File: src/rtl/arith_pkg.sv
// Shared definitions for the bit-serial arithmetic blocks.
package arith_pkg;

    typedef enum logic {
        IDLE = 1'b0,
        BUSY = 1'b1
    } state_t;

    localparam logic MODE_SUB = 1'b0;
    localparam logic MODE_ADD = 1'b1;

endpackage

File: src/rtl/fa_fs_cell.sv
// One-bit full subtractor / full adder cell; mode selects borrow or carry chain.
module fa_fs_cell
    import arith_pkg::*;
(
    input  logic a,
    input  logic b,
    input  logic q,
    input  logic mode,
    output logic s,
    output logic qn
);

    logic axb;

    assign axb = a ^ b;
    assign s   = axb ^ q;

    // Borrow propagates on equal bits, carry propagates on differing bits.
    always_comb begin
        qn = 1'b0;
        if (mode == MODE_ADD) begin
            qn = (a & b) | (axb & q);
        end else begin
            qn = (~a & b) | (~axb & q);
        end
    end

endmodule

File: src/rtl/serial_addsub_n.sv
// Bit-serial WIDTH-bit subtractor/adder: one bit per clock, LSB first, single shared cell.
module serial_addsub_n
    import arith_pkg::*;
#(
    parameter int unsigned WIDTH = 8
) (
    input  logic             clk,
    input  logic             rst_n,
    input  logic             start,
    input  logic             mode,
    input  logic [WIDTH-1:0] a,
    input  logic [WIDTH-1:0] b,
    input  logic             ci,
    output logic             busy,
    output logic             done,
    output logic [WIDTH-1:0] result,
    output logic             co,
    output logic             ovf
);

    localparam int unsigned   CW   = $clog2(WIDTH + 1);
    localparam logic [CW-1:0] LAST = CW'(WIDTH - 1);

    state_t           state;
    logic [CW-1:0]    cnt;
    logic [WIDTH-1:0] a_sr;
    logic [WIDTH-1:0] b_sr;
    logic [WIDTH-1:0] r_sr;
    logic             q;
    logic             mode_r;
    logic             s;
    logic             qn;

    fa_fs_cell u_cell (
        .a    (a_sr[0]),
        .b    (b_sr[0]),
        .q    (q),
        .mode (mode_r),
        .s    (s),
        .qn   (qn)
    );

    // FSM, datapath shift registers and registered outputs.
    always_ff @(posedge clk or negedge rst_n) begin
        if (!rst_n) begin
            state  <= IDLE;
            cnt    <= '0;
            a_sr   <= '0;
            b_sr   <= '0;
            r_sr   <= '0;
            q      <= 1'b0;
            mode_r <= MODE_SUB;
            busy   <= 1'b0;
            done   <= 1'b0;
            result <= '0;
            co     <= 1'b0;
            ovf    <= 1'b0;
        end else begin
            done <= 1'b0;
            case (state)
                IDLE: begin
                    if (start) begin
                        a_sr   <= a;
                        b_sr   <= b;
                        r_sr   <= '0;
                        q      <= ci;
                        mode_r <= mode;
                        cnt    <= '0;
                        busy   <= 1'b1;
                        state  <= BUSY;
                    end
                end
                BUSY: begin
                    a_sr <= a_sr >> 1;
                    b_sr <= b_sr >> 1;
                    r_sr <= {s, r_sr[WIDTH-1:1]};
                    q    <= qn;
                    cnt  <= cnt + CW'(1);
                    // MSB step: q is the chain value into the MSB, qn the value out of it.
                    if (cnt == LAST) begin
                        result <= {s, r_sr[WIDTH-1:1]};
                        co     <= qn;
                        ovf    <= q ^ qn;
                        done   <= 1'b1;
                        busy   <= 1'b0;
                        state  <= IDLE;
                    end
                end
                default: state <= IDLE;
            endcase
        end
    end

endmodule
File: config.mk
export PLATFORM = asap7
export DESIGN_NAME = serial_addsub_n
export DESIGN_NICKNAME = d
export VERILOG_FILES = /design/src/rtl/arith_pkg.sv /design/src/rtl/fa_fs_cell.sv /design/src/rtl/serial_addsub_n.sv
export SDC_FILE = /design/constraint.sdc
export NUM_CORES = 1
export LEC_CHECK = 0
export BUFFER_PORTS_ARGS = -buffer_cell BUFx2_ASAP7_75t_R
export CAP_MARGIN = 10
export CORE_MARGIN = 1.2
export CORE_UTILIZATION = 52
export CORNER = BC
export DETAILED_ROUTE_END_ITERATION = 6
export PLACE_DENSITY = 0.85
export SLEW_MARGIN = 10
export SYNTH_ARGS = -nofsm -noshare
export SYNTH_HDL_FRONTEND = slang
export SYNTH_SLANG_ARGS = --single-unit
File: constraint.sdc
# times in ps, capacitances in fF
create_clock -name clk -period 135 [get_ports clk]
set_input_delay 13.5 -clock clk [delete_from_list [all_inputs] [get_ports clk]]
set_output_delay 13.5 -clock clk [all_outputs]
set_load 5 [all_outputs]
==> qor.txt, run 1 <==
placer congestion estimate = 0.536
multi-input logic area = 12.0 um2
Max clock buf depth = 2
Avg Inst Size Synth = 0.164 um2
setup TNS = -164 ps
Period minus WS final = 144 ps
die height = 9.99 um
io pins = 33
Routed WL per cell = 1.50 um
RSZ-0062 raised after global routing = true
final-stage net count = 322
worst slew margin relative to its limit = 82.3%
DP Wirelength = 374 um
peak supply drop = 13.3 mV
fin area = 40.1 um2
data arrival time of the critical path = 172 ps
clock buffer count from CTS = 5
ant diodes = 0
area of the die = 99.7 um2
share of layout cells above drive strength 1 = 43.7%
Hold Fails Final Rpt = 0
storage element area = 15.9 um2
drt initial violations = 42
CP Class = reg -> reg
Peak Freq = 6970 MHz
initial core utilization = 54.7%
share of the synthesized area in the top cell type = 53.2%
Site Rows = 27
via count = 2128
port bufs = 32
WL final = 535 um
Req. time, crit path = 163 ps
worst min-delay path class = in -> async
largest net degree at the start of global routing = 25
most frequent cells in the layout = BUFx2 (56), DFFASRHQNx1 (42), TIEHIx1 (42)
CTS tree = built
sequential-to-total area share from yosys stat = 53.2%
Seq cells post-synth = 42
core area = 54.7 um2
failing checks = setup timing
Setup Skew = 4.08 ps
pre-CTS setup slack = -3.37 ps
# DRC = 0
# setup viols final = 36
post-layout util = 73.2%
Leak Pwr = 0.0196 uW
worst slew pin tran = 56.6 ps
Hold WS = 0.630 ps
area leader, netlist = DFFASRHQNx1
crit path setup slack, layout = -8.51 ps
First-pass DRT Iterations = 3
Fill cells = 258
Clock Sinks = 42
Netlist Area Pre-Place = 29.9 um2
Area Growth Syn to Fin = 33.9%
synth warn = 1
first-pass GRT wire length = 901 um
commonest non-fill, non-tap cell in the layout = BUFx2
ranking of synthesized cells by area = DFFASRHQNx1 (53%), AOI21x1 (8.6%), OA211x2 (6.2%)
CP Launch Type = register
Clk Latency, worst-skew pair = 41 ps
placed cell areas = 36.3 um2
global route overflow = 0
vias in the first global route = 1969
status = finished, violations left
Root Buffer = BUFx2
CP Capture Type = register
DRT antenna net count = 0
Final Max Slew Viols = 0
CTS H-tree depth = 2
vias per cell = 5.98
number of max-cap violations = 0
pwr/cell area = 65200 nW/um2
period utilization = 106%
Worst-path clk slew = 30 ps
synth unique cells = 28
die width = 9.99 um
total track usage = 6.96%
Mapped Cells = 182
crit-path max FO = 4
==> flip-flops by register name, summed over array words and instances, names as in the netlist <==
register / cells
a_sr: 8
result: 8
b_sr: 8
q: 1
ovf: 1
done: 1
co: 1
busy: 1
r_sr: 7
mode_r: 1
cnt: 4
state: 1
==> final timing paths <==
path | end | slack [ps] | depth (start not counted) | from
max | ovf | -9 | 4 | cnt[1]
min | r_sr[6] | 0.6 | 4 | rst_n
max reg2reg | ovf | -9 | 4 | cnt[1]
min reg2reg | b_sr[2] | 36 | 1 | b_sr[3]
max in group asynchronous | b_sr[3] | 105 | 4 | rst_n
min in group clk | b_sr[3] | 1 | 4 | b[3]
==> area by class of cell <==
class                      instances  area share [%]
inverter                          19            2.29
tap                               54            3.93
tie                               42            4.59
timing repair buffer              82            17.2
clock inverter                     1           0.218
clock buffer                       7            1.93
sequential                        42            39.7
multi-input combinational        109            30.1
==> Yosys cell counts (all sizes together) <==
library cell	instances
AND2	1
AND3	3
AO21	4
AO31	1
AOI21	22
AOI22	1
BUF	11
DFFASRHQN	42
INV	19
MAJ	1
NAND2	17
NOR2	3
NOR3	1
OA21	13
OA211	16
OA31	1
OAI21	10
OR2	2
OR3	7
OR4	1
TIEHI	1
XNOR2	3
XOR2	2
==> report_power, final <==
| part | internal, uW | leakage (uW) | switching (uW) |
|---|---|---|---|
| combinational | 711 | 0.0141 | 638 |
| sequential | 779 | 0.00483 | 187 |
| clock | 139 | 0.000663 | 158 |
| total | 1630 | 0.0196 | 984 |
==> metal layers <==
metal	global-route usage (%)	share of wire (%)	vias up	wire length (um)
M1	-	-	811	-
M2	15.6	36	1177	194
M3	13.7	50	119	269
M4	2.29	8.6	21	46
M5	2.42	4.5	0	24
M6	0	0	0	0
M7	0	0	-	0
==> kinds of logic after synthesis <==
family	after synthesis	synth area share, %
buffers and inverters	30	6.38
other	1	0.146
XOR/XNOR	5	2.68
AO/OA/AOI/OAI	68	26.3
flip-flops	42	53.2
AND/OR/NAND/NOR	35	10.8
adder cells (fa/ha/maj)	1	0.439
==> metrics by stage <==
stage,power (uW),cells
after floorplan,1940,223
final,2610,356
after CTS,2580,352
after detailed placement,2190,314
after global placement,2170,314
after global routing,2690,356
==> critical path, stage by stage, from the launching register on <==
cell	delay, ps
DFFASRHQNx1	47
OR4x1	35
BUFx3	20
OAI21x1	9
OA31x2	21
==> timing repair <==
item | in CTS | in global routing
hold endpoints to repair | 33 | 2
pin swaps | 5 | 2
gates cloned | 3 | 0
hold buffers | 19 | 2
resized for setup | 5 | 4
setup buffers | 8 | 2
setup endpoints to repair | 26 | 44
(Power assumes the default switching activity.)
==> inputs of run 2 (changes only) <==
--- a/config.mk
+++ b/config.mk
@@ -12,6 +12,7 @@
 export CORNER = BC
 export DETAILED_ROUTE_END_ITERATION = 6
 export PLACE_DENSITY = 0.85
+export RECOVER_POWER = 50
 export SLEW_MARGIN = 10
 export SYNTH_ARGS = -nofsm -noshare
 export SYNTH_HDL_FRONTEND = slang
==> run 2 against run 1 <==
Against the previous run: the flow still finishes with violations (setup timing); worst setup slack hardly changed; largest cell class unchanged; clock-buffer cell count stayed put; die area stayed put; sequential cell count stayed put; critical endpoint unchanged; sequential share of layout area is 0.072 points higher; non-clock buffer count stayed put; combinational power hardly changed; global-route usage stayed put.
==> qor.txt, run 2 (synthesis results as in run 1) <==
vias in the first global route = 1969
RR Startpoint = cnt[1]
placer congestion estimate = 0.536
final-stage net count = 322
Top Registers = a_sr: 8 flops, b_sr: 8 flops, result: 8 flops
share of layout cells above drive strength 1 = 43.7%
CP Launch Type = register
# DRC = 0
die width = 9.99 um
failing checks = setup timing
total track usage = 6.96%
Worst-path clk slew = 28 ps
number of max-cap violations = 0
clock buffer count from CTS = 5
overall power = 2610 uW
Req. time, crit path = 163 ps
ant diodes = 0
Clk Latency, worst-skew pair = 41 ps
DRT antenna net count = 0
worst slew pin tran = 74.1 ps
CP Class = reg -> reg
vias per cell = 6.00
core area = 54.7 um2
data arrival time of the critical path = 171 ps
most frequent cells in the layout = BUFx2 (57), DFFASRHQNx1 (42), TIEHIx1 (42)
first-pass GRT wire length = 901 um
M2 Use GR = 15.6%
largest net degree at the start of global routing = 25
Hold Path End = b_sr[3]
Site Rows = 27
Routed WL per cell = 1.50 um
global route overflow = 0
FF-to-FF path depth = 4
Leak Pwr = 0.0195 uW
port bufs = 32
Peak Freq = 6970 MHz
die height = 9.99 um
pwr/cell area = 65200 nW/um2
RSZ-0062 raised after global routing = true
via count = 2135
Root Buffer = BUFx2
area of the die = 99.7 um2
fin area = 40.0 um2
Area Growth Syn to Fin = 33.7%
r2r endpoint = ovf
CTS H-tree depth = 2
worst min-delay path class = in -> reg
cells along the critical path = OR4x1, BUFx3, OAI21x1, OA31x2
crit-path max FO = 4
DP Wirelength = 374 um
Fill cells = 258
most utilized layer in the global route result = M2
Worst path max stage delay = 47 ps
Clock Sinks = 42
R2R setup slack = -9 ps
crit path setup slack, layout = -8.52 ps
hold-critical path depth = 4
worst slew margin relative to its limit = 76.8%
Hold Fails Final Rpt = 0
Max stage delay cell, worst path = DFFASRHQNx1
Final Max Slew Viols = 0
status = finished, violations left
period utilization = 106%
M3 usage = 13.7%
commonest non-fill, non-tap cell in the layout = BUFx2
Period minus WS final = 144 ps
peak supply drop = 13.3 mV
M4 usage = 2.29%
multi-input logic area = 12.0 um2
storage element area = 15.9 um2
First-pass DRT Iterations = 4
WL final = 533 um
CP Capture Type = register
# setup viols final = 36
Max clock buf depth = 2
drt initial violations = 41
CTS tree = built
HP Start = b[3]
initial core utilization = 54.7%
Setup Skew = 3.68 ps
placed cell areas = 36.3 um2
io pins = 33
[run 2: worst max path at each step]
stage | startpoint | end | depth (start not counted)
floorplan | cnt[0] | ovf | 4
CTS | cnt[2] | ovf | 4
finish | cnt[1] | ovf | 4
global placement | cnt[2] | result[2] | 4
detailed placement | cnt[1] | result[0] | 4
global route | cnt[1] | result[5] | 4
[run 2: per-layer routing]
| layer | vias to the layer above | wire length (um) |
|---|---|---|
| M2 | 1174 | 192 |
| M7 | - | 0 |
| M1 | 811 | - |
| M4 | 21 | 49 |
| M3 | 129 | 267 |
| M6 | 0 | 0 |
| M5 | 0 | 24 |
[run 2: area by class of cell]
cell class	instances	share of cell area, %
clock inverters	1	0.219
flip-flops and latches	42	39.8
clock buffers	7	1.93
multi-input cells	109	30.1
repair buffers	82	17.1
tie cells	42	4.59
inverters	19	2.30
well taps	54	3.94
[run 2: critical path, delay by kind of cell, from the launching register on]
kind | cells | cell delay (ps)
buffers and inverters | 1 | 20
AND/OR/NAND/NOR | 1 | 35
flip-flops | 1 | 47
AO/OA/AOI/OAI | 2 | 30
[run 2: repair_timing]
item                                    4_1_cts  5_1_grt
resized for setup                             5        4
endpoints found under the hold margin        33        2
hold buffers                                 19        2
pin swaps                                     5        2
setup buffers                                 8        2
cloned                                        3        0
endpoints found under the setup margin       26       44
[run 2: through the flow]
stage / TNS, ps / hold WS [ps] / std cells / setup WS [ps] / util [%]
2_1_floorplan: -199 / -3.40 / 223 / -14.6 / -
5_1_grt: -332 / 0.0651 / 356 / -12.3 / 73.1
3_3_place_gp: -12.3 / 23.1 / 314 / -2.26 / 66.3
6_report: -172 / 0.951 / 356 / -8.52 / 73.1
3_5_place_dp: -21.7 / 23.4 / 314 / -3.37 / 66.3
4_1_cts: -117 / 0.115 / 352 / -7.21 / 72.5
[run 2: where the power goes]
part	internal (uW)	switching [uW]	total (uW)
combinational	710	637	1350
clock	139	158	297
sequential	779	187	965
total	1630	982	2610
